[src/rtl/spart_pkg.sv]
// rtl/spart_pkg.sv - shared SPART types and register map
package spart_pkg;

  typedef enum logic [1:0] {
    IDLE  = 2'd0,
    START = 2'd1,
    DATA  = 2'd2,
    STOP  = 2'd3
  } tx_state_t;

  localparam logic [1:0] ADDR_TXRX   = 2'b00;
  localparam logic [1:0] ADDR_STATUS = 2'b01;
  localparam logic [1:0] ADDR_DB_LO  = 2'b10;
  localparam logic [1:0] ADDR_DB_HI  = 2'b11;

endpackage

[src/rtl/spart_tx.sv]
// rtl/spart_tx.sv - SPART transmitter: one-byte holding buffer feeding an 8N1 serialiser
module spart_tx
  import spart_pkg::*;
#(
  parameter int DATA_BITS  = 8,
  parameter int OVERSAMPLE = 16
) (
  input  logic                 clk,
  input  logic                 rst,
  input  logic                 iocs,
  input  logic                 iorw,
  input  logic [1:0]           ioaddr,
  input  logic [DATA_BITS-1:0] tx_data,
  input  logic                 enable,
  output logic                 txd,
  output logic                 tbr,
  output logic                 tx_busy
);

  localparam int TICK_W = $clog2(OVERSAMPLE);
  localparam int BIT_W  = $clog2(DATA_BITS);
  localparam logic [TICK_W-1:0] TICK_LAST = TICK_W'(OVERSAMPLE - 1);
  localparam logic [BIT_W-1:0]  BIT_LAST  = BIT_W'(DATA_BITS - 1);

  tx_state_t            state;
  logic [TICK_W-1:0]    tick_cnt;
  logic [BIT_W-1:0]     bit_idx;
  logic [DATA_BITS-1:0] holding;
  logic [DATA_BITS-1:0] shift;
  logic                 wr;
  logic                 bit_end;
  logic                 load;

  // Bus decode, end-of-bit detect, and the moment the holding byte moves into the shifter
  always_comb begin
    wr      = iocs & ~iorw & (ioaddr == ADDR_TXRX);
    bit_end = enable & (state != IDLE) & (tick_cnt == TICK_LAST);
    load    = ~tbr & (((state == IDLE) & enable) | ((state == STOP) & bit_end));
  end

  // Holding register: filled by a bus write while empty, emptied when the shifter takes it
  always_ff @(posedge clk or posedge rst) begin
    if (rst) begin
      holding <= '0;
      tbr     <= 1'b1;
    end else if (load) begin
      tbr <= 1'b1;
    end else if (wr && tbr) begin
      holding <= tx_data;
      tbr     <= 1'b0;
    end
  end

  // Oversample tick counter; runs only while a frame is on the line
  always_ff @(posedge clk or posedge rst) begin
    if (rst) begin
      tick_cnt <= '0;
    end else if (load) begin
      tick_cnt <= '0;
    end else if (enable && state != IDLE) begin
      tick_cnt <= bit_end ? '0 : tick_cnt + 1'b1;
    end
  end

  // Frame sequencer: drives txd from registers so the line never glitches
  always_ff @(posedge clk or posedge rst) begin
    if (rst) begin
      state   <= IDLE;
      tx_busy <= 1'b0;
      txd     <= 1'b1;
      bit_idx <= '0;
      shift   <= '0;
    end else if (load) begin
      shift   <= holding;
      txd     <= 1'b0;
      state   <= START;
      tx_busy <= 1'b1;
    end else begin
      case (state)
        IDLE: begin
          txd <= 1'b1;
        end
        START: begin
          if (bit_end) begin
            txd     <= shift[0];
            bit_idx <= '0;
            state   <= DATA;
          end
        end
        DATA: begin
          if (bit_end) begin
            if (bit_idx == BIT_LAST) begin
              txd   <= 1'b1;
              state <= STOP;
            end else begin
              shift   <= shift >> 1;
              txd     <= shift[1];
              bit_idx <= bit_idx + 1'b1;
            end
          end
        end
        STOP: begin
          if (bit_end) begin
            txd     <= 1'b1;
            state   <= IDLE;
            tx_busy <= 1'b0;
          end
        end
        default: begin
          state   <= IDLE;
          tx_busy <= 1'b0;
          txd     <= 1'b1;
        end
      endcase
    end
  end

endmodule
[config.mk]
export PLATFORM = asap7
export DESIGN_NAME = spart_tx
export DESIGN_NICKNAME = d
export VERILOG_FILES = /design/src/rtl/spart_pkg.sv /design/src/rtl/spart_tx.sv
export SDC_FILE = /design/constraint.sdc
export NUM_CORES = 1
export LEC_CHECK = 0
export BUFFER_PORTS_ARGS = -buffer_cell BUFx4_ASAP7_75t_R
export CORE_MARGIN = 3
export CORE_UTILIZATION = 55
export CORNER = TC
export CTS_BUF_LIST = BUFx16f_ASAP7_75t_R
export DETAILED_ROUTE_END_ITERATION = 6
export PLACE_DENSITY = 0.82
export SLEW_MARGIN = 20
export SYNTH_ARGS = -nofsm -noshare
export SYNTH_HDL_FRONTEND = slang
export SYNTH_SLANG_ARGS = --single-unit
[constraint.sdc]
# times in ps, capacitances in fF
create_clock -name clk -period 587 [get_ports clk]
set_clock_uncertainty 20 [all_clocks]
set_input_delay 117.4 -clock clk [delete_from_list [all_inputs] [get_ports clk]]
set_output_delay 117.4 -clock clk [all_outputs]
set_load 2 [all_outputs]
======== Yosys cells after proc, flatten, opt, wreduce, memory -nomap -nowiden ========
Cells that the tools add are included.
storage, ports and cells
  register bits ........................... 28
  input bits .............................. 15
  output and inout port bits .............. 3
  logic and storage cells ................. 80
cells by class
  $add $sub $neg .......................... 2
  eq/ne operators ......................... 13
  muxes and demuxes ....................... 28
  bitwise gates (word level) .............. 11
  reduce and logical (&&, ||, !) cells .... 18
operator list
  operator                                                                number
  8-bit 2-to-1 mux                                                        4
  2-bit nonzero test                                                      7
  4-bit 2-to-1 mux                                                        3
  3-bit != test (second input constant)                                   4
  1-bit 2-to-1 mux                                                        10
  2-bit 2-to-1 mux                                                        5
  5-bit AND reduction                                                     2
  3-bit 2-to-1 mux                                                        3
  2-bit != test (second input constant)                                   4
  1-bit bitwise AND                                                       7
  2-bit one-hot mux with 3 select lines                                   1
  3-bit one-hot mux with 2 select lines                                   1
  3-bit AND reduction                                                     2
  4-bit by 1-bit adder with 4-bit output (second input constant)          1
  2-bit equality test (second input constant)                             2
  4-bit equality test (second input constant)                             1
  2-bit logical NOT                                                       2
  1-bit one-hot mux with 4 select lines                                   1
  2-bit AND reduction                                                     2
  4-bit nonzero test                                                      1
  3-bit by 1-bit adder with 3-bit output (second input constant)          1
  3-bit equality test (second input constant)                             1
  1-bit inverter                                                          3
  2-bit by 1-bit equality test with 1-bit output (second input constant)  1
  2 further kinds                                                         3

======== Logic depth before layout (Yosys ltp) ========
Gate-level depths: netlist of the first run.
  word-level depth ........................ 8
  gate-level depth with buffers ........... 6
  depth with buffers taken out ............ 4

======== Least setup slack after synthesis of the first run ========
OpenSTA, ideal clock, no wires.
  path type ............................... input port to flip-flop
  start point ............................. input port iocs
  end point ............................... register holding[0]
  data arrival time ....................... 270.1 ps
  required time ........................... 548.2 ps
  slack ................................... 278.1 ps
  cell stages on the path ................. 6
  path buffers ............................ 2
  path through ............................ INVx1 OR5x1 BUFx2 BUFx2 NAND2x1 OA21x2
between the ends
  word-level cells in the longest chain between the ends .. 4
RTL lines
  what                                  RTL line        RTL
  from (decl)                           spart_tx.sv:10  input logic iocs,
  1-bit bitwise AND (2 in a row)        spart_tx.sv:36  wr = iocs & ~iorw & (ioaddr == ADDR_TXRX);
  1-bit logical AND                     spart_tx.sv:48  end else if (wr && tbr) begin
  2-bit AND reduction (no source line)  -
  to (signal assigned)                  spart_tx.sv:49  holding <= tx_data;
  to (decl)                             spart_tx.sv:28  logic [DATA_BITS-1:0] holding;
No other way between the ends.
A chain may end at the register's enable or synchronous reset.

======== Worst setup path after layout of the first run ========
  start point ............................. register state[0]
  end point ............................... register shift[1]
between the ends
  word-level cells in the longest chain between the ends .. 8
  elaborated cells between the ends (all ways) .. 15
  those cells by class .................... eq/ne (3); mux (1); bitwise (6); reduce/logical (5)
RTL lines
  what                                                                         RTL line        RTL
  from (decl)                                                                  spart_tx.sv:25  tx_state_t state;
  from (signal assigned)                                                       spart_tx.sv:68  state <= IDLE;
  from (signal assigned)                                                       spart_tx.sv:76  state <= START;
  from (signal assigned)                                                       spart_tx.sv:87  state <= DATA;
  2-bit nonzero test                                                           spart_tx.sv:37  bit_end = enable & (state != IDLE) & (tick_cnt == TICK_LAST);
  1-bit bitwise AND (2 in a row)                                               spart_tx.sv:37
  1-bit bitwise AND                                                            spart_tx.sv:38  load = ~tbr & (((state == IDLE) & enable) | ((state == STOP) & bit_end));
  1-bit OR                                                                     spart_tx.sv:38
  1-bit bitwise AND                                                            spart_tx.sv:38
  2-bit != test (no source line) / 2-bit nonzero test (equally long branches)  -
  3-bit AND reduction (no source line)                                         -
  to (signal assigned)                                                         spart_tx.sv:74  shift <= holding;
  to (signal assigned)                                                         spart_tx.sv:96  shift <= shift >> 1;
  to (decl)                                                                    spart_tx.sv:29  logic [DATA_BITS-1:0] shift;
Parallel ways exist; a longest one is shown, timed or not.

==> results of run 1 <==
worst paths after layout:
path	startpoint	end	depth (start not counted)
hold / removal	tx_busy	tx_busy	2
hold reg to reg	tx_busy	tx_busy	2
max in group asynchronous	rst	shift[4]	4
setup / recovery	state[0]	shift[1]	4
min in group asynchronous	rst	tick_cnt[3]	2
setup reg to reg	state[0]	shift[1]	4
metal layers:
layer	GRT usage, %	share of wire [%]
M7	0	0
M6	0	0
M5	1.42	5.6
M4	2.06	16
M3	5.51	46
M2	6.28	33
worst max-delay path, cell delays in order, from the launching register on:
cell and delay [ps]:
DFFASRHQNx1 90, INVx1 45, OR5x1 86, AND3x2 45, AO221x2 36
final cells by class:
type / instances / area, sq um / share of cell area (%)
well taps: 44 / 1.28 / 4.83
repair buffers: 19 / 2.03 / 7.63
multi-input cells: 87 / 9.40 / 35.4
inverters: 24 / 1.05 / 3.95
tie cells: 28 / 1.22 / 4.61
flip-flops and latches: 28 / 10.6 / 40.0
clock buffers: 3 / 0.962 / 3.62
through the flow:
step                std cells  area [sq um]  hold WS, ps  utilization [%]  worst slack (ps)
floorplan                 174          22.9         49.0                -               278
global placement          228          25.3         50.1             68.0               234
detailed placement        228          25.3         50.7             68.0               229
CTS                       231          26.3         50.8             70.6               258
global route              233          26.6         52.7             71.4               249
finish                    233          26.6         49.9             71.4               255
cell families (layout without fill, tap and decap cells):
logic type / count (synthesis) / count (layout) / synth area share [%]
buffers and inverters: 31 / 46 / 7.84
XOR/XNOR: 3 / 3 / 2.21
AND/OR/NAND/NOR: 49 / 49 / 21.4
flip-flops: 28 / 28 / 48.8
AO/OA/AOI/OAI: 35 / 35 / 19.6
other: 1 / 28 / 0.201
synthesized netlist by cell type:
library cell / number / share of area, %
NOR2x1: 12 / 4.8
AO33x2: 1 / 0.67
AND3x2: 1 / 0.47
AO21x1: 8 / 3.2
BUFx6f: 2 / 1.3
AOI221x1: 1 / 0.94
XOR2x2: 3 / 2.2
OR4x1: 3 / 1.4
DFFASRHQNx1: 28 / 49
OA211x2: 5 / 2.7
TIEHIx1: 1 / 0.20
OR2x2: 3 / 1.2
OAI21x1: 1 / 0.54
BUFx2: 5 / 1.7
INVx1: 24 / 4.8
AOI21x1: 1 / 0.54
AO221x1: 1 / 0.67
OA21x2: 8 / 3.8
AO22x2: 2 / 1.3
NOR3x1: 2 / 1.5
OR3x1: 4 / 1.6
NAND2x2: 1 / 0.67
AND3x1: 2 / 0.80
AND2x2: 4 / 1.6
AO221x2: 6 / 4.4
AOI211x1: 1 / 0.80
OR4x2: 1 / 0.54
NAND2x1: 13 / 5.2
OR5x1: 3 / 1.6
power breakdown:
group          leakage, nW  total, mW  internal (mW)  switching (mW)
sequential            5.10      0.121         0.0946          0.0265
clock                 1.53     0.0543         0.0355          0.0188
combinational         11.1     0.0918         0.0529          0.0388
state kept, by name, summed over array words and instances (netlist names):
signal    flops
shift         8
txd           1
tx_busy       1
bit_idx       3
state         2
tick_cnt      4
holding       8
tbr           1
==> run metrics, run 1 <==
status=completed; Final setup viols=0; DR WL M4=62 um; Netlist Area Pre-Place=21.8 sq um; Synth Register Bits=28; clk slew on worst S/H paths=12 ps; Max Buffers Root-to-Sink=2; Cells after Synth=147; fillcell total=199; antenna-violating nets left=0; CP arrival=342 ps; Hold Vio Cnt, Final=0; Die Y=12.3 um; Core Area=37.2 sq um; vias in the first global route=1,330; DRT M2 WL=128 um; Top Ports=18; minimum clock period=332 ps; worst vdd ir=3970 uV; M3 WL=178 um; GPL Wtd Cong=0.467; Max-cap violations=0; Fin Setup TNS=0 ps; Min-Delay Path Class=flip-flop to flip-flop; later-pin clock latency in the skew report=37 ps; Achievable Freq=3.01 GHz; Pwr Density=10,100 mW/mm^2; CTS tree=done; Via density=6.24; nets=206; DIE AREA=151 sq um; Area Overhead vs Synth=22.0%; initial core utilization=58.5%; # Post-CTS Setup Buffers=0; Critical Path Source Type=flip-flop; Yosys cell types=29; Tot Pwr=267 uW; 1st-iter DRT viols=37; Die W=12.3 um; hold-fix buffers at CTS=0; Leakage=17.7 nW; largest net degree at the start of global routing=29; CP required=598 ps; nature of the critical path endpoint=flip-flop; H-tree Lvls=1; Final Max Slew Viols=0; CTS Root Cell=BUFx16f; R2R Setup Slk=255 ps; share of layout cells above drive strength 1=30.2%; critical path class=flip-flop to flip-flop; GRT Util Overall=3.09%; routed len/inst=1.68 um; DR DRC count=0; clock sink count=28; Ys Warns=1; row count=22; first-pass detailed-route iteration total=4; final wirelength=391 um; sequential share of the synthesized area=48.8%; headroom to the max-slew limit=57.2%; syn avg cell area=0.148 sq um; antenna cells=0; Worst Tran Pin Value=137 ps; first-pass GRT wire length=625 um; crit-path max FO=10; total CTS buffers=3; unrepaired setup endpoints after global routing=false; PortBufs=17; Post-CTS Resized=0; DP HPWL=294 um; via count=1,455; total gr overflow=0; period utilization=56.6%; leading cell types in the layout, fill and taps excluded=DFFASRHQNx1 (28), TIEHIx1 (28), INVx1 (24)
Power figures use the tool's default switching activity.
==> run 2: changes to the inputs <==
--- a/config.mk
+++ b/config.mk
@@ -5,9 +5,10 @@
 export SDC_FILE = /design/constraint.sdc
 export NUM_CORES = 1
 export LEC_CHECK = 0
+export ABC_AREA = 1
 export BUFFER_PORTS_ARGS = -buffer_cell BUFx4_ASAP7_75t_R
 export CORE_MARGIN = 3
-export CORE_UTILIZATION = 55
+export CORE_UTILIZATION = 53
 export CORNER = TC
 export CTS_BUF_LIST = BUFx16f_ASAP7_75t_R
 export DETAILED_ROUTE_END_ITERATION = 6
==> constraint.sdc (replaced) <==
# times in ps, capacitances in fF
create_clock -name clk -period 291 [get_ports clk]
set_clock_uncertainty 20 [all_clocks]
set_input_delay 58.2 -clock clk [delete_from_list [all_inputs] [get_ports clk]]
set_output_delay 58.2 -clock clk [all_outputs]
set_load 2 [all_outputs]
==> run metrics, run 2 <==
crit-path max FO=8 (was 10); DIE AREA=165 sq um (was 151 sq um); dominant cell type by area after synthesis=DFFASRHQNx1 (unchanged); clk slew on worst S/H paths=13 ps (was 12 ps); Hold Vio Cnt, Final=0 (unchanged); routed len/inst=1.56 um (was 1.68 um); Seq pwr share=34.0% (was 45.3%); Min-Delay Path Class=input pin to flip-flop (was flip-flop to flip-flop); Area Overhead vs Synth=24.4% (was 22.0%); Hold Path Depth=3 (was 2); headroom to the max-slew limit=59.1% (was 57.2%); Fin Setup TNS=0 ps (unchanged); CTS Root Cell=BUFx16f (unchanged); switching pwr=273 uW (was 84.1 uW); GPL Wtd Cong=0.522 (was 0.467); Top Ports=18 (unchanged); top-count cell post-synth=DFFASRHQNx1 (unchanged); DR DRC count=0 (unchanged); Leakage=21.6 nW (was 17.7 nW); R2R Setup Slk=10 ps (was 255 ps); dpl cells=261 (was 228); Yosys cell types=29 (unchanged); DR WL M4=53 um (was 62 um); nets=235 (was 206); clock sink count=28 (unchanged); largest net degree at the start of global routing=16 (was 29); most frequent cells after synthesis=DFFASRHQNx1 (28), INVx1 (26), NOR2x1 (15) (was DFFASRHQNx1 (28), INVx1 (24), NAND2x1 (13)); status=completed (unchanged); leading cell types in the layout, fill and taps excluded=DFFASRHQNx1 (28), TIEHIx1 (28), INVx1 (26) (was DFFASRHQNx1 (28), TIEHIx1 (28), INVx1 (24)); CP arrival=280 ps (was 342 ps); syn avg cell area=0.151 sq um (was 0.148 sq um); minimum clock period=281 ps (was 332 ps); area share of the largest cell type after synthesis=42.8% (was 48.8%); total CTS buffers=3 (unchanged); via count=1,535 (was 1,455); internal power=411 uW (was 183 uW); HP Start=tx_data[4] (was tx_busy); antenna-violating nets left=0 (unchanged); hold_ws=27.9 ps (was 49.9 ps); critical path class=flip-flop to flip-flop (unchanged); Post-Layout Cell Count=267 (was 233); Max-cap violations=0 (unchanged); Tot Pwr=684 uW (was 267 uW); vias in the first global route=1,565 (was 1,330); Post-CTS Resized=0 (unchanged); first-pass GRT wire length=714 um (was 625 um); 1st-iter DRT viols=72 (was 37); CTS tree=done (unchanged); Final Util=69.9% (was 71.4%); r2r endpoint=shift[2] (was shift[1]); clock share of power=16.6% (was 20.3%); Worst Hold End=holding[4] (was tx_busy); Core Area=44.1 sq um (was 37.2 sq um); worst vdd ir=5500 uV (was 3970 uV); first-pass detailed-route iteration total=3 (was 4); Final Max Slew Viols=0 (unchanged); Synth Register Bits=28 (unchanged); unrepaired setup endpoints after global routing=false (unchanged); H-tree Lvls=1 (unchanged); Comb power frac=49.4% (was 34.3%); PortBufs=17 (unchanged); initial core utilization=56.2% (was 58.5%); final wirelength=416 um (was 391 um); ys async rst share=100% (unchanged); nature of the critical path endpoint=flip-flop (unchanged); Switching Fraction=39.9% (was 31.5%); row count=24 (was 22); final setup margin=10.3 ps (was 255 ps); Largest regs=holding: 8 flops, shift: 8 flops, tick_cnt: 4 flops (unchanged); dpl ws=-2.09 ps (was 229 ps); total gr overflow=0 (unchanged); CP required=290 ps (was 598 ps); top post-synthesis cells by area=DFFASRHQNx1 (43%), NAND2x2 (7.1%), AOI21x1 (6.6%), OAI21x1 (6.1%), NOR2x1 (5.3%) (was DFFASRHQNx1 (49%), NAND2x1 (5.2%), INVx1 (4.8%), NOR2x1 (4.8%), AO221x2 (4.4%)); DP HPWL=354 um (was 294 um); share of layout cells above drive strength 1=28.8% (was 30.2%); GRT Util Overall=3.24% (was 3.09%); Max Buffers Root-to-Sink=2 (unchanged); Ys Warns=1 (unchanged); RR Startpoint=tick_cnt[1] (was state[0]); Achievable Freq=3.56 GHz (was 3.01 GHz); Reg2Reg Depth=7 (was 4); antenna cells=0 (unchanged); Critical Path Source Type=flip-flop (unchanged); ys flop type=DFFASRHQNx1 (unchanged); Cells after Synth=164 (was 147); placed cell areas=29.5 sq um (was 25.3 sq um); Via density=5.75 (was 6.24); Die Y=12.8 um (was 12.3 um); Pwr Density=22,200 mW/mm^2 (was 10,100 mW/mm^2); sequential share of the synthesized area=42.8% (was 48.8%); Worst Tran Pin Value=131 ps (was 137 ps); later-pin clock latency in the skew report=38 ps (was 37 ps); post-route cell area=30.8 sq um (was 26.6 sq um); period utilization=96.5% (was 56.6%); Final setup viols=0 (unchanged); Netlist Area Pre-Place=24.8 sq um (was 21.8 sq um); Die W=12.8 um (was 12.3 um); M3 WL=215 um (was 178 um); DRT M2 WL=135 um (was 128 um)
## run 2: cell families (layout without fill, tap and decap cells)
group / after synthesis / count (layout) / share of synthesized area (%)
and+or+nand+nor: 59 / 59 / 28.6
AOI/OAI and AO/OA: 39 / 39 / 18.7
buffers and inverters: 35 / 63 / 8.41
DFF: 28 / 28 / 42.8
xor gates and xnor gates: 2 / 2 / 1.29
other: 1 / 28 / 0.176
## run 2: worst max-delay path by stage
stage | to | startpoint | slack [ps]
floorplan | shift[0] | state[0] | 17
global placement | shift[6] | state[0] | 3
detailed placement | shift[6] | state[0] | -2
CTS | shift[6] | state[1] | 8
global route | shift[4] | tick_cnt[1] | 3
finish | shift[2] | tick_cnt[1] | 10
## run 2: what timing repair did
item | in CTS | in global routing
hold endpoints to repair | 0 | 0
hold buffers | 0 | 0
setup buffers | 1 | 1
endpoints found under the setup margin | 4 | 6
## run 2: power by group through the flow
stage                     sequential (mW)  combinational (mW)  clock [mW]
after floorplan                     0.239               0.274           0
after global placement              0.243               0.312           0
after detailed placement            0.244               0.319           0
after CTS                           0.237               0.330       0.114
after global routing                0.236               0.354       0.117
final                               0.232               0.338       0.113
## run 2: cell type report
cell class	count	area (sq um)
inverters	30	1.44
repair buffers	29	3.08
fillers	230	13.3
clock buffers	3	0.962
tie cells	28	1.22
multi-input cells	100	12.0
well taps	48	1.40
clock inverters	1	0.0583
flip-flops and latches	28	10.6
## run 2: critical path: stages, from the launching register on
cell	delay, ps
DFFASRHQNx1	72
NOR2x2	29
NAND2x2	23
OAI21x1	22
NAND2x2	30
BUFx6f	30
NAND3x1	16
NAND2x2	16
## run 2: metal layers
layer  share of wire, %  vias up  GRT usage (%)
M6                    0        0              0
M4                   13        9           2.34
M5                  2.6        0          0.835
M1                    -      599              -
M3                   52       57           6.71
M7                    0        -              0
M2                   32      870           5.87
==> run 3: changes to the inputs <==
--- a/config.mk
+++ b/config.mk
@@ -7,12 +7,13 @@
 export LEC_CHECK = 0
 export ABC_AREA = 1
 export BUFFER_PORTS_ARGS = -buffer_cell BUFx4_ASAP7_75t_R
+export CAP_MARGIN = 20
 export CORE_MARGIN = 3
-export CORE_UTILIZATION = 53
+export CORE_UTILIZATION = 52
 export CORNER = TC
 export CTS_BUF_LIST = BUFx16f_ASAP7_75t_R
 export DETAILED_ROUTE_END_ITERATION = 6
-export PLACE_DENSITY = 0.82
+export PLACE_DENSITY = 0.81
 export SLEW_MARGIN = 20
 export SYNTH_ARGS = -nofsm -noshare
 export SYNTH_HDL_FRONTEND = slang
==> run metrics, run 3 (synthesized netlist as in run 2, its figures left out) <==
Final Util=69.4% (was 69.9%); Tot Pwr=686 uW (was 684 uW); Leakage=21.7 nW (was 21.6 nW); Critical Path Source Type=flip-flop (unchanged); Max Buffers Root-to-Sink=2 (unchanged); antenna-violating nets left=0 (unchanged); Core Area=44.4 sq um (was 44.1 sq um); Max-cap violations=0 (unchanged); R2R Setup Slk=10 ps (about the same); worst-path cell chain=NOR2x2 -> NAND2x2 -> OAI21x1 -> NAND2x2 -> BUFx6f -> NAND3x1 -> NAND2x2 (unchanged); Die Y=12.9 um (was 12.8 um); DR DRC count=0 (unchanged); r2r endpoint=shift[6] (was shift[2]); Min-Delay Path Class=input pin to flip-flop (unchanged); Worst Tran Pin Value=127 ps (was 131 ps); CP arrival=281 ps (was 280 ps); worst vdd ir=5000 uV (was 5500 uV); fillcell total=241 (was 230); share of layout cells above drive strength 1=28.8% (unchanged); HP Start=tx_data[3] (was tx_data[4]); Final Max Slew Viols=0 (unchanged); GRT Util Overall=3.14% (was 3.24%); vias in the first global route=1,452 (was 1,565); Top Ports=18 (unchanged); CP required=291 ps (was 290 ps); hold-fix buffers at CTS=0 (unchanged); Pwr Density=22,200 mW/mm^2 (about the same); Largest regs=holding: 8 flops, shift: 8 flops, tick_cnt: 4 flops (unchanged); DP HPWL=340 um (was 354 um); first-pass GRT wire length=692 um (was 714 um); Hold Path Depth=3 (unchanged); most used cell, CP=NAND2x2 (unchanged); largest net degree at the start of global routing=17 (was 16); H-tree Lvls=1 (unchanged); placed cell areas=29.5 sq um (unchanged); DIE AREA=167 sq um (was 165 sq um); dpl cells=261 (unchanged); Achievable Freq=3.56 GHz (about the same); clk slew on worst S/H paths=14 ps (was 13 ps); later-pin clock latency in the skew report=38 ps (about the same); period utilization=96.6% (was 96.5%); final wirelength=408 um (was 416 um); 1st-iter DRT viols=35 (was 72); minimum clock period=281 ps (about the same); clock sink count=28 (unchanged); first-pass detailed-route iteration total=3 (unchanged); total CTS buffers=3 (unchanged); nature of the critical path endpoint=flip-flop (unchanged); post-route cell area=30.8 sq um (about the same); leading cell types in the layout, fill and taps excluded=DFFASRHQNx1 (28), TIEHIx1 (28), INVx1 (26) (unchanged); Multi-input gate area=12.0 sq um (unchanged); total gr overflow=0 (unchanged); row count=24 (unchanged); slowest library cell on the worst path=DFFASRHQNx1 (unchanged); RR Startpoint=tick_cnt[1] (unchanged); Worst Hold End=holding[3] (was holding[4]); GPL Wtd Cong=0.533 (was 0.522); Hold Vio Cnt, Final=0 (unchanged); initial core utilization=55.8% (was 56.2%); Reg2Reg Depth=7 (unchanged); # Post-CTS Setup Buffers=1 (unchanged); routed len/inst=1.53 um (was 1.56 um); CTS tree=done (unchanged); Final setup viols=0 (unchanged); PortBufs=17 (unchanged); Via density=5.47 (was 5.75); Area Overhead vs Synth=24.4% (about the same); crit-path max FO=8 (unchanged); Post-Layout Cell Count=267 (unchanged); status=completed (unchanged); Die W=12.9 um (was 12.8 um); headroom to the max-slew limit=60.3% (was 59.1%); nets=235 (unchanged); via count=1,460 (was 1,535); Post-CTS Resized=0 (unchanged); Largest stage delay, worst path=73 ps (was 72 ps); critical path class=flip-flop to flip-flop (unchanged); sequential cell area=10.6 sq um (unchanged); CTS Root Cell=BUFx16f (unchanged); antenna cells=0 (unchanged); unrepaired setup endpoints after global routing=false (unchanged)
[run 3: cell types whose count changed in the layout (fill, tap and decap cells not counted)]
cell / delta
INVx2: -1
INVx3: +1
[run 3: per-stage QoR]
| step | setup TNS [ps] | setup WS, ps | hold slack (ps) |
|---|---|---|---|
| 2_1_floorplan | 0 | 17.0 | 33.9 |
| 3_3_place_gp | 0 | 3.02 | 36.7 |
| 3_5_place_dp | -2.79 | -1.74 | 37.9 |
| 4_1_cts | 0 | 9.26 | 27.6 |
| 5_1_grt | 0 | 1.12 | 28.4 |
| 6_report | 0 | 10.0 | 26.9 |
[run 3: area by class of cell]
cell class              instances  area share, %
flip-flops and latches         28           34.4
clock inverters                 1          0.236
clock buffers                   3           3.12
well taps                      48           4.54
multi-input cells             100           39.1
repair buffers                 29           9.98
inverters                      30           4.68
tie cells                      28           3.97
[run 3: worst max-delay path: cells and delay by family (launching register included)]
family | cells | cell delay [ps]
simple gates | 5 | 115
flops | 1 | 73
buf+inv | 1 | 31
compound gates | 1 | 22
[run 3: layer usage]
metal | global-route usage [%] | routed length, um | up-vias
M1 | - | - | 599
M2 | 6.11 | 145 | 805
M3 | 6.16 | 200 | 44
M4 | 2.30 | 52 | 12
M5 | 0.803 | 9 | 0
M6 | 0 | 0 | 0
M7 | 0 | 0 | -
[run 3: worst max path at each step]
stage | from | end | slack, ps | depth (start not counted)
2_1_floorplan | state[0] | shift[0] | 17 | 7
3_3_place_gp | state[0] | shift[6] | 3 | 7
3_5_place_dp | state[0] | shift[6] | -2 | 6
4_1_cts | state[1] | shift[6] | 9 | 6
5_1_grt | tick_cnt[1] | shift[6] | 1 | 7
6_report | tick_cnt[1] | shift[6] | 10 | 7
[run 3: power breakdown]
group	internal [mW]	leakage [nW]	switching [mW]	total [mW]
clock network	0.0730	1.61	0.0425	0.116
logic	0.143	14.9	0.194	0.338
registers	0.195	5.11	0.0379	0.233
total	0.411	21.7	0.275	0.686
